`src/rtl/obstacle_sprite_engine.sv`:
```
// Scrolling, animated obstacle renderer sharing one external sprite ROM (3-stage pixel pipeline).
// Optional macro SPRITE_COLLIDE_EN enables the sticky obstacle/player collision flag.
module obstacle_sprite_engine #(
  parameter int unsigned N_SPRITES   = 2,
  parameter int unsigned SPR_LOG2    = 5,
  parameter int unsigned SCALE_LOG2  = 2,
  parameter int unsigned FRAMES      = 6,
  parameter int unsigned FRAME_TICKS = 20000000,
  parameter int unsigned SPAWN_X     = 1500,
  parameter int unsigned SPACING     = 640,
  parameter int unsigned BASE_Y      = 690,
  parameter logic [11:0] KEY         = 12'hC0F,
  parameter int unsigned AW          = $clog2(FRAMES) + 2 * SPR_LOG2
) (
  input  logic          clock,
  input  logic          reset,
  input  logic [11:0]   display_col,
  input  logic [10:0]   display_row,
  input  logic          visible,
  input  logic          enable,
  input  logic [3:0]    speed,
  output logic [AW-1:0] rom_addr,
  input  logic [11:0]   rom_data,
  input  logic          player_visible,
  output logic [3:0]    pix_red,
  output logic [3:0]    pix_green,
  output logic [3:0]    pix_blue,
  output logic          pix_visible,
  output logic          collide
);

  localparam int unsigned SIZE_LOG2 = SPR_LOG2 + SCALE_LOG2;
  localparam int unsigned PIX_W     = 2 * SPR_LOG2;
  localparam int unsigned ANIM_W    = (FRAMES > 1) ? $clog2(FRAMES) : 1;
  localparam int unsigned TICK_W    = (FRAME_TICKS > 1) ? $clog2(FRAME_TICKS) : 1;
  localparam int unsigned CW        = 13;

  logic [CW-1:0]     r_x [N_SPRITES];
  logic [TICK_W-1:0] r_tick;
  logic [ANIM_W-1:0] r_anim;
  logic              r_hit0, r_vis0, r_hit1, r_vis1;

  logic              w_frame_start;
  logic [CW-1:0]     w_col, w_row, w_speed, w_xwin, w_dx, w_dy;
  logic              w_row_hit, w_hit;
  logic [SPR_LOG2-1:0] w_ix, w_iy;
  logic [AW-1:0]     w_addr;

  assign w_frame_start = (display_col == 12'd0) && (display_row == 11'd0);
  assign w_col   = CW'(display_col);
  assign w_row   = CW'(display_row);
  assign w_speed = CW'(speed);

  // Per-frame scroll with respawn once a slot would move past column 0
  always_ff @(posedge clock or posedge reset) begin
    if (reset) begin
      for (int i = 0; i < N_SPRITES; i++) r_x[i] <= CW'(SPAWN_X + i * SPACING);
    end else if (enable && w_frame_start) begin
      for (int i = 0; i < N_SPRITES; i++) begin
        if (r_x[i] < w_speed) r_x[i] <= CW'(SPAWN_X);
        else                  r_x[i] <= r_x[i] - w_speed;
      end
    end
  end

  // Animation frame stepping
  always_ff @(posedge clock or posedge reset) begin
    if (reset) begin
      r_tick <= '0;
      r_anim <= '0;
    end else if (enable) begin
      if (r_tick == TICK_W'(FRAME_TICKS - 1)) begin
        r_tick <= '0;
        r_anim <= (r_anim == ANIM_W'(FRAMES - 1)) ? '0 : r_anim + 1'b1;
      end else begin
        r_tick <= r_tick + 1'b1;
      end
    end
  end

  // Hit test, lowest-index slot wins; 13-bit compares keep x+size from wrapping
  always_comb begin
    w_row_hit = (w_row >= CW'(BASE_Y)) && (w_row < CW'(BASE_Y + (1 << SIZE_LOG2)));
    w_hit     = 1'b0;
    w_xwin    = r_x[0];
    for (int i = 0; i < N_SPRITES; i++) begin
      if (!w_hit && w_row_hit && (w_col >= r_x[i]) &&
          (w_col < r_x[i] + CW'(1 << SIZE_LOG2))) begin
        w_hit  = 1'b1;
        w_xwin = r_x[i];
      end
    end
    w_dx   = w_col - w_xwin;
    w_dy   = w_row - CW'(BASE_Y);
    w_ix   = SPR_LOG2'(w_dx >> SCALE_LOG2);
    w_iy   = SPR_LOG2'(w_dy >> SCALE_LOG2);
    w_addr = (AW'(r_anim) << PIX_W) | AW'({w_iy, w_ix});
  end

  // S0 address/flags, S1 flag delay across the ROM read
  always_ff @(posedge clock or posedge reset) begin
    if (reset) begin
      rom_addr <= '0;
      r_hit0   <= 1'b0;
      r_vis0   <= 1'b0;
      r_hit1   <= 1'b0;
      r_vis1   <= 1'b0;
    end else begin
      rom_addr <= w_addr;
      r_hit0   <= w_hit;
      r_vis0   <= visible;
      r_hit1   <= r_hit0;
      r_vis1   <= r_vis0;
    end
  end

  // S2 colour-key and pixel output register
  always_ff @(posedge clock or posedge reset) begin
    if (reset) begin
      pix_red     <= 4'hF;
      pix_green   <= 4'hF;
      pix_blue    <= 4'hF;
      pix_visible <= 1'b0;
    end else if (r_hit1 && r_vis1 && (rom_data != KEY)) begin
      pix_red     <= rom_data[3:0];
      pix_green   <= rom_data[7:4];
      pix_blue    <= rom_data[11:8];
      pix_visible <= 1'b1;
    end else begin
      pix_red     <= 4'hF;
      pix_green   <= 4'hF;
      pix_blue    <= 4'hF;
      pix_visible <= 1'b0;
    end
  end

`ifdef SPRITE_COLLIDE_EN
  // Sticky overlap flag, restarted at each frame start
  always_ff @(posedge clock or posedge reset) begin
    if (reset)              collide <= 1'b0;
    else if (w_frame_start) collide <= pix_visible & player_visible;
    else if (pix_visible & player_visible) collide <= 1'b1;
  end
`else
  logic w_unused_player;
  assign w_unused_player = player_visible;
  assign collide = 1'b0;
`endif

endmodule
```
`config.mk`:
```
export PLATFORM = ihp-sg13g2
export DESIGN_NAME = obstacle_sprite_engine
export DESIGN_NICKNAME = d
export VERILOG_FILES = /design/src/rtl/obstacle_sprite_engine.sv
export SDC_FILE = /design/constraint.sdc
export NUM_CORES = 1
export LEC_CHECK = 0
export BUFFER_PORTS_ARGS = -buffer_cell sg13g2_buf_2
export CORE_ASPECT_RATIO = 0.7
export CORE_MARGIN = 25
export CORE_UTILIZATION = 58
export CTS_BUF_LIST = sg13g2_buf_4 sg13g2_buf_8 sg13g2_buf_16
export CTS_CLUSTER_SIZE = 7
export DETAILED_ROUTE_END_ITERATION = 10
export PLACE_DENSITY = 0.93
export SYNTH_ARGS = -nofsm -noshare
export SYNTH_HDL_FRONTEND = slang
export SYNTH_SLANG_ARGS = --single-unit
```
`constraint.sdc`:
```
create_clock -name clock -period 2.42 [get_ports clock]
set_clock_uncertainty 0.1 [all_clocks]
set_input_delay 0.484 -clock clock [delete_from_list [all_inputs] [get_ports clock]]
set_output_delay 0.484 -clock clock [all_outputs]
set_load 0.02 [all_outputs]
```
# Word-level counts from Yosys, hierarchy flattened

Index checks and enable logic that the tools add are counted.

Magnitude comparators: 8
Reductions and logical operators: 14
Add/subtract/negate cells: 8
Equal/unequal tests: 3
Bitwise gates (word level): 1
Muxes and demuxes: 11

Operators by type and width:

| operator                                                      | number |
|---|---|
| adder 13 x 8 -> 13 bit (second input constant)                | 2 |
| >= comparator 12 x 13 -> 1 bit                                | 2 |
| less-than comparator 12 x 13 -> 1 bit                         | 2 |
| less-than comparator 13 x 4 -> 1 bit                          | 2 |
| two-way mux 13 bit                                            | 2 |
| subtractor 13 x 4 -> 13 bit                                   | 2 |
| adder 25 x 1 -> 25 bit (second input constant)                | 1 |
| equality test 25 bit (second input constant)                  | 1 |
| two-way mux 25 bit                                            | 1 |
| bitwise OR 13 x 10 -> 13 bit                                  | 1 |
| logical NOT 12 bit                                            | 1 |
| two-way mux 4 bit                                             | 3 |
| inequality test 12 bit (second input constant)                | 1 |
| >= comparator 11 x 10 -> 1 bit (second input constant)        | 1 |
| logical NOT 11 bit                                            | 1 |
| less-than comparator 11 x 10 -> 1 bit (second input constant) | 1 |
| logical AND 1 bit                                             | 10 |
| two-way mux 7 bit                                             | 1 |
| subtractor 7 x 6 -> 7 bit (second input constant)             | 1 |
| subtractor 7 bit                                              | 1 |
| adder 3 x 1 -> 3 bit (second input constant)                  | 1 |
| equality test 3 bit (second input constant)                   | 1 |
| two-way mux 1 bit                                             | 3 |
| two-way mux 3 bit                                             | 1 |
| other kinds (2)                                               | 2 |

Input bits: 44
Word-level logic and storage cells: 58
Flip-flop bits (word level): 84

# Longest topological paths before layout

Gate-level depths: netlist of the first run.

Depth after elaboration: 12
Mapped depth: 12

# Worst setup path after synthesis of the first run

No wires, ideal clock.

Path type: input to register
From: input port enable
To: register r_tick[24]
Arrival time: 1.969 ns
Path slack: 0.233 ns
Stages on the path: 12
Setup time: 0.118 ns
Path buffers: 3
Cell sequence: buf_8 and4_2 and3_1 buf_4 nand4_1 nor3_2 and2_2 buf_8 and2_2 and3_2 nand3_1 mux2_1

RTL lines:

| element              | line | text |
|---|---|---|
| from (decl)          | 20   | `input logic enable,` |
| to (signal assigned) | 76   | `r_tick <= r_tick + 1'b1;` |
| to (decl)            | 39   | `logic [TICK_W-1:0] r_tick;` |

==> flow_metrics.env, run 1 <==
export IMPL_worst_path_largest_cell_delay_ns=0.23
export IMPL_flow_area_growth_from_synthesis_pct=15.7
export IMPL_synth_cells_most_frequent="84 x dfrbpq_1, 58 x nor2_1, 55 x o21ai_1"
export IMPL_pin_count=71
export IMPL_run_status="complete, but fails checks"
export IMPL_netlist_instances=581
export IMPL_dr_pass1_iters=5
export IMPL_detailed_place_hpwl_um=14000
export IMPL_slew_violations=0
export IMPL_critPathMaxFanout=7
export IMPL_overall_global_routing_usage_pct=8.73
export IMPL_fin_crit_ns=2.07
export IMPL_timing_hold_worst_class="reg -> reg"
export IMPL_yosys_area_share_simple_pct=23.5
export IMPL_clockRootBuffer="buf_8"
export IMPL_setup_total_negative_slack_ns=0
export IMPL_total_power_draw_mw=3.68
export IMPL_p_leak_nw=381
export IMPL_ir_worst_vdd_mv=4.22
export IMPL_number_of_nets_in_the_synthesized_netlist=625
export IMPL_cts_repair_resize_count=0
export IMPL_final_antenna_net_count=0
export IMPL_floorplan_die_width_um=198
export IMPL_dr_total_vias=4718
export IMPL_cts_path_max_buffers=2
export IMPL_wire_per_inst_um=28.7
export IMPL_drt_initial_drc_count=392
export IMPL_final_hold_violation_count=0
export IMPL_cp_start_kind="input pin"
export IMPL_endpoint_arrival_time_on_the_critical_path_ns=2.14
export IMPL_route_final_wire_length_um=19600
export IMPL_layout_drive_gt1_share_pct=14.5
export IMPL_synth_seq_area_share_pct=46.1
export IMPL_gp_congestion=0.576
export IMPL_r2r_cells=11
export IMPL_regToRegEndpoint="rom_addr[2]"
export IMPL_r2r_slack_ns=0.38
export IMPL_grt_pass1_wl_um=30900
export IMPL_critical_path_most_common_cell="nand4_1"
export IMPL_utilization_pct=68.7
export IMPL_power_density_mw_per_mm2=356
export IMPL_netlist_area_mm2=0.00892
export IMPL_grt_antenna_before_repair=0
export IMPL_cts_sinks=84
export IMPL_cts_post_setup_buffers_inserted=0
export IMPL_timing_critical_path_cells="buf_2, and4_2, and3_1, nand4_1, nor3_2, and2_2, buf_1, nand4_1, xor2_1, nor2_1"
export IMPL_vias_in_the_first_global_route=4552
export IMPL_netlist_cell_type_count=37
export IMPL_setup_worst_path_class="in -> reg"
export IMPL_setup_repair_after_global_routing_missed_its_margin="false"
export IMPL_finalSetupViolCount=0
export IMPL_cpMaxStageDelayCell="nand4_1"
export IMPL_stdcell_area_mm2=0.0103
export IMPL_detailed_place_area_mm2=0.00951
export IMPL_yosys_area_share_xor_xnor_pct=9.76
export IMPL_max_slew_margin_rel_pct=85.9
export IMPL_holdPathStages=0
export IMPL_hold_start="r_vis0"
export IMPL_synth_top_cell_area_share_pct=46.1
export IMPL_latest_clock_arrival_within_the_worst_skew_pair_ns=0.29
export IMPL_largest_net_degree_at_the_start_of_global_routing=17
export IMPL_nNetsFinal=715
export IMPL_drv_fanout=1
export IMPL_antenna_diode_count=0
export IMPL_critical_path_required_ns=2.49
export IMPL_synth_seq_cells=84
export IMPL_initial_core_util_pct=59.3
export IMPL_tritoncts="built"
export IMPL_hold_end="r_vis1"
export IMPL_synth_top_cell_by_area="dfrbpq_1"
export IMPL_floorplan_rows=27
export IMPL_post_synth_top_count_cell="dfrbpq_1"
export IMPL_ys_top_cells_by_area="dfrbpq_1 46%, xnor2_1 7.3%, o21ai_1 5.6%, nor2_1 4.7%, nand2_1 3.6%"
export IMPL_final_period_utilization_pct=85.5
export IMPL_filler_cell_count=612
export IMPL_die_h_um=154
export IMPL_globalRoute_totalOverflow=0
export IMPL_cts_reportedPaths_clkPinSlew_ns=0.03
export IMPL_tap_cells=0
export IMPL_synthesis_yosys_warnings=1
export IMPL_yosys_most_used_dff="dfrbpq_1"
export IMPL_failed_checks="max-fanout violations"
export IMPL_floorplan_core_area_mm2=0.0150
export IMPL_cts_inserted_buffers=17
export IMPL_drv_cap=0
export IMPL_cts_htree_levels=4
export IMPL_drc_errors=0
export IMPL_buffer_ports_inserted=68
export IMPL_timing_fmax_mhz=483
export IMPL_r2r_start="r_x[21]"
export IMPL_average_size_of_a_mapped_cell_um2=15.4
export IMPL_synth_compound_area_share_pct=12.3
export IMPL_yosys_mux_area_fraction_pct=1.63
export IMPL_combinational_family_with_the_most_area_after_synthesis="simple AND/OR/NAND/NOR gates"
export IMPL_die_area_mm2=0.0305
export IMPL_timing_worst_slew_pin_value_ns=0.353
export IMPL_crit_path_end_kind="flip-flop"
export IMPL_cts_hold_buffers_added=0
export IMPL_vias_per_cell=6.93
report_power, final:
| part | internal (mW) | switching [mW] |
|---|---|---|
| Sequential | 1.94 | 0.0377 |
| Combinational | 0.0991 | 0.130 |
| Clock | 1.00 | 0.464 |
| Total | 3.04 | 0.632 |
state kept, by name, indices dropped and copies added, names as in the netlist:
| signal | flops |
|---|---|
| pix_blue | 4 |
| pix_green | 4 |
| pix_red | 4 |
| pix_visible | 1 |
| r_anim | 3 |
| r_hit0 | 1 |
| r_hit1 | 1 |
| r_tick | 25 |
| r_vis0 | 1 |
| r_vis1 | 1 |
| r_x | 26 |
| rom_addr | 13 |
worst max-delay path: cells and delay by family:
family | cells | cell delay, ns
xor gates and xnor gates | 1 | 0.14
buffers and inverters | 2 | 0.27
and+or+nand+nor | 7 | 1.24
placed cells by master (no fill, tap or decap), types with 2 or more instances in the layout:
cell type,netlist,routed
and4_1,2,2
nand2_1,44,44
a221oi_1,11,11
and3_1,4,4
nor3_1,18,18
nor2_1,58,58
nor4_1,13,13
nand3b_1,5,5
inv_1,49,61
o21ai_1,55,55
dfrbpq_1,84,84
nor2b_1,16,16
nand2b_1,17,17
and4_2,3,3
or4_1,3,3
xnor2_1,45,45
and2_1,7,7
mux2_1,8,8
and2_2,2,2
a21oi_1,25,25
a22oi_1,8,8
buf_16,0,16
buf_1,24,35
or3_1,3,3
or2_1,10,10
a21o_1,10,10
xor2_1,15,15
nand3_1,14,14
nand4_1,10,10
buf_2,9,72
area by class of cell:
cell class              instances  area (um2)  area share (%)
multi-input cells             410        4210            40.8
repair buffers                107         907            8.78
clock buffers                  17         749            7.26
inverters                      50         274            2.65
clock inverters                12        65.3           0.632
tie cells                       1        7.26          0.0703
flip-flops and latches         84        4120            39.8
logic make-up (layout without fill, tap and decap cells):
| family | count (synthesis) | count (layout) |
|---|---|---|
| other | 1 | 1 |
| AOI/OAI and AO/OA | 109 | 109 |
| and+or+nand+nor | 233 | 233 |
| buffers and inverters | 86 | 186 |
| xor gates and xnor gates | 60 | 60 |
| muxes | 8 | 8 |
| DFF | 84 | 84 |
worst max-delay path by stage:
| stage | startpoint | endpoint | slack, ns |
|---|---|---|---|
| final | enable | r_tick[16] | 0.35 |
| after global routing | r_x[21] | rom_addr[2] | 0.25 |
| after CTS | enable | r_tick[16] | 0.40 |
| after detailed placement | display_col[2] | rom_addr[2] | 0.14 |
| after global placement | display_col[2] | rom_addr[4] | 0.21 |
| after floorplan | reset | pix_blue[0] | 0.17 |
metal layers:
layer   up-vias  wire length [um]  track usage [%]
Metal1     2208                 -                -
Metal2     2197              9560             22.6
Metal5        -                59                0
Metal3      300              8070             12.5
Metal4       13              1880            0.961
stage by stage:
step                      std cells  worst slack, ns  hold WS [ns]
after floorplan                 581            0.173        0.0836
after global placement          652            0.212        0.0858
after detailed placement        652            0.144        0.0868
after CTS                       681            0.402        0.0958
after global routing            681            0.248        0.0991
final                           681            0.351        0.0947
(Power assumes the default switching activity.)
==> run 2, diff against run 1 <==
--- a/config.mk
+++ b/config.mk
@@ -12,7 +12,7 @@
 export CTS_BUF_LIST = sg13g2_buf_4 sg13g2_buf_8 sg13g2_buf_16
 export CTS_CLUSTER_SIZE = 7
 export DETAILED_ROUTE_END_ITERATION = 10
-export PLACE_DENSITY = 0.93
+export PLACE_DENSITY = 0.84
 export SYNTH_ARGS = -nofsm -noshare
 export SYNTH_HDL_FRONTEND = slang
 export SYNTH_SLANG_ARGS = --single-unit
==> flow_metrics.env, run 2 (synthesized netlist as in run 1, its figures left out) <==
export IMPL_worst_path_largest_cell_delay_ns=0.23
export IMPL_finalSetupViolCount=0
export IMPL_route_final_wire_length_um=17900
export IMPL_slew_violations=0
export IMPL_setup_worst_path_class="in -> reg"
export IMPL_cts_sinks=84
export IMPL_gp_congestion=0.562
export IMPL_globalRoute_totalOverflow=0
export IMPL_cts_inserted_buffers=17
export IMPL_cp_start_kind="input pin"
export IMPL_detailed_place_area_mm2=0.00952
export IMPL_ir_worst_vdd_mv=11.9
export IMPL_timing_worst_slew_pin_value_ns=0.375
export IMPL_floorplan_die_width_um=198
export IMPL_fin_crit_ns=2.07
export IMPL_stdcell_area_mm2=0.0103
export IMPL_die_h_um=154
export IMPL_timing_critical_path_to="rom_addr[3]"
export IMPL_overall_global_routing_usage_pct=8.13
export IMPL_dr_pass1_iters=5
export IMPL_power_density_mw_per_mm2=354
export IMPL_setup_total_negative_slack_ns=0
export IMPL_drv_fanout=1
export IMPL_failed_checks="max-fanout violations"
export IMPL_drc_errors=0
export IMPL_pin_count=71
export IMPL_drt_initial_drc_count=313
export IMPL_total_power_draw_mw=3.66
export IMPL_final_antenna_net_count=0
export IMPL_drv_cap=0
export IMPL_crit_path_end_kind="flip-flop"
export IMPL_max_slew_margin_rel_pct=85.1
export IMPL_antenna_diode_count=0
export IMPL_largest_reg_flops=26
export IMPL_setup_worst_path_start="display_col[1]"
export IMPL_final_instance_count_excl_fill=682
export IMPL_cts_path_max_buffers=2
export IMPL_critical_path_depth=11
export IMPL_p_leak_nw=369
export IMPL_path_delay_family="compound AO/OA/AOI/OAI gates"
export IMPL_place_inst=653
export IMPL_cts_hold_buffers_added=0
export IMPL_grt_antenna_before_repair=0
export IMPL_largest_register="r_x"
export IMPL_clockRootBuffer="buf_8"
export IMPL_tritoncts="built"
export IMPL_setup_repair_after_global_routing_missed_its_margin="false"
export IMPL_run_status="complete, but fails checks"
export IMPL_mostFrequentLayoutCell="dfrbpq_1"
export IMPL_layout_drive_gt1_share_pct=14.2
export IMPL_latest_clock_arrival_within_the_worst_skew_pair_ns=0.30
export IMPL_vias_in_the_first_global_route=4430
export IMPL_critPathMaxFanout=8
export IMPL_dr_total_vias=4375
export IMPL_r2r_cells=11
export IMPL_cpMaxStageDelayCell="nand3_1"
export IMPL_endpoint_arrival_time_on_the_critical_path_ns=2.15
export IMPL_critPathBufInv=2
export IMPL_cts_repair_resize_count=0
export IMPL_largest_net_degree_at_the_start_of_global_routing=17
export IMPL_regToRegEndpoint="rom_addr[3]"
export IMPL_timing_fmax_mhz=483
export IMPL_grt_pass1_wl_um=28900
export IMPL_critical_path_required_ns=2.51
export IMPL_largest_registers="r_x x26, r_tick x25, rom_addr x13"
export IMPL_timing_hold_worst_class="reg -> reg"
export IMPL_holdPathStages=0
export IMPL_timing_critical_path_cells="buf_2, nor2b_1, a221oi_1, o21ai_1, nand3_1, o21ai_1, nand4_1, a221oi_1, buf_1, mux2_1, xnor2_1"
export IMPL_wire_per_inst_um=26.3
export IMPL_final_period_utilization_pct=85.5
export IMPL_initial_core_util_pct=59.3
export IMPL_detailed_place_hpwl_um=13600
export IMPL_cts_htree_levels=4
export IMPL_floorplan_core_area_mm2=0.0150
export IMPL_flow_area_growth_from_synthesis_pct=15.8
export IMPL_nNetsFinal=716
export IMPL_cts_reportedPaths_clkPinSlew_ns=0.03
export IMPL_cts_post_setup_buffers_inserted=0
export IMPL_tap_cells=0
export IMPL_vias_per_cell=6.41
export IMPL_final_hold_violation_count=0
export IMPL_most_common_layout_cells="84 x dfrbpq_1, 70 x buf_2, 61 x inv_1"
export IMPL_r2r_slack_ns=0.39
export IMPL_r2r_start="r_x[20]"
export IMPL_buffer_ports_inserted=68
export IMPL_floorplan_rows=27
export IMPL_die_area_mm2=0.0305
==> run 2: cell types whose count changed in the layout (fill, tap and decap cells not counted), sizes merged <==
cell  previous run  this run
buf            124       125
==> run 2: worst min path at each step <==
stage                start     end  slack, ns
floorplan           r_hit0  r_hit1       0.08
detailed placement  r_hit0  r_hit1       0.09
CTS                 r_hit0  r_hit1       0.11
global route        r_vis0  r_vis1       0.12
global placement    r_vis0  r_vis1       0.09
finish              r_hit0  r_hit1       0.10
==> run 2: area by class of cell <==
type | count | area [um2]
clock buffer | 17 | 749
multi-input combinational | 410 | 4210
sequential | 84 | 4120
timing repair buffer | 108 | 911
fill | 670 | 4710
tie | 1 | 7.26
inverter | 50 | 274
clock inverter | 12 | 65.3
==> run 2: worst reg2reg max path, stage delays in order, from the launching register on <==
cell and delay [ns]:
dfrbpq_1 0.21, buf_1 0.17, nor2_1 0.10, nand3b_1 0.13
a221oi_1 0.24, nor3_1 0.10, a21oi_1 0.09, a21oi_1 0.14
a221oi_1 0.16, buf_1 0.19, mux2_1 0.21, xnor2_1 0.09
==> run 2: through the flow <==
| stage | utilization, % | hold WS [ns] | setup WS (ns) |
|---|---|---|---|
| detailed placement | 63.3 | 0.0876 | 0.138 |
| finish | 68.7 | 0.104 | 0.351 |
| global route | 68.7 | 0.116 | 0.276 |
| global placement | 63.3 | 0.0863 | 0.206 |
| CTS | 68.7 | 0.111 | 0.410 |
| floorplan | - | 0.0836 | 0.173 |
==> run 2: where the power goes <==
part           switching, mW  internal [mW]
sequential            0.0337           1.94
clock                  0.455           1.00
combinational          0.124         0.0987
==> run 2: layer usage <==
layer	global-route usage, %	up-vias	routed length, um
Metal5	0	-	27
Metal4	0	2	728
Metal3	13.4	164	8320
Metal2	19.7	1998	8870
Metal1	-	2211	-
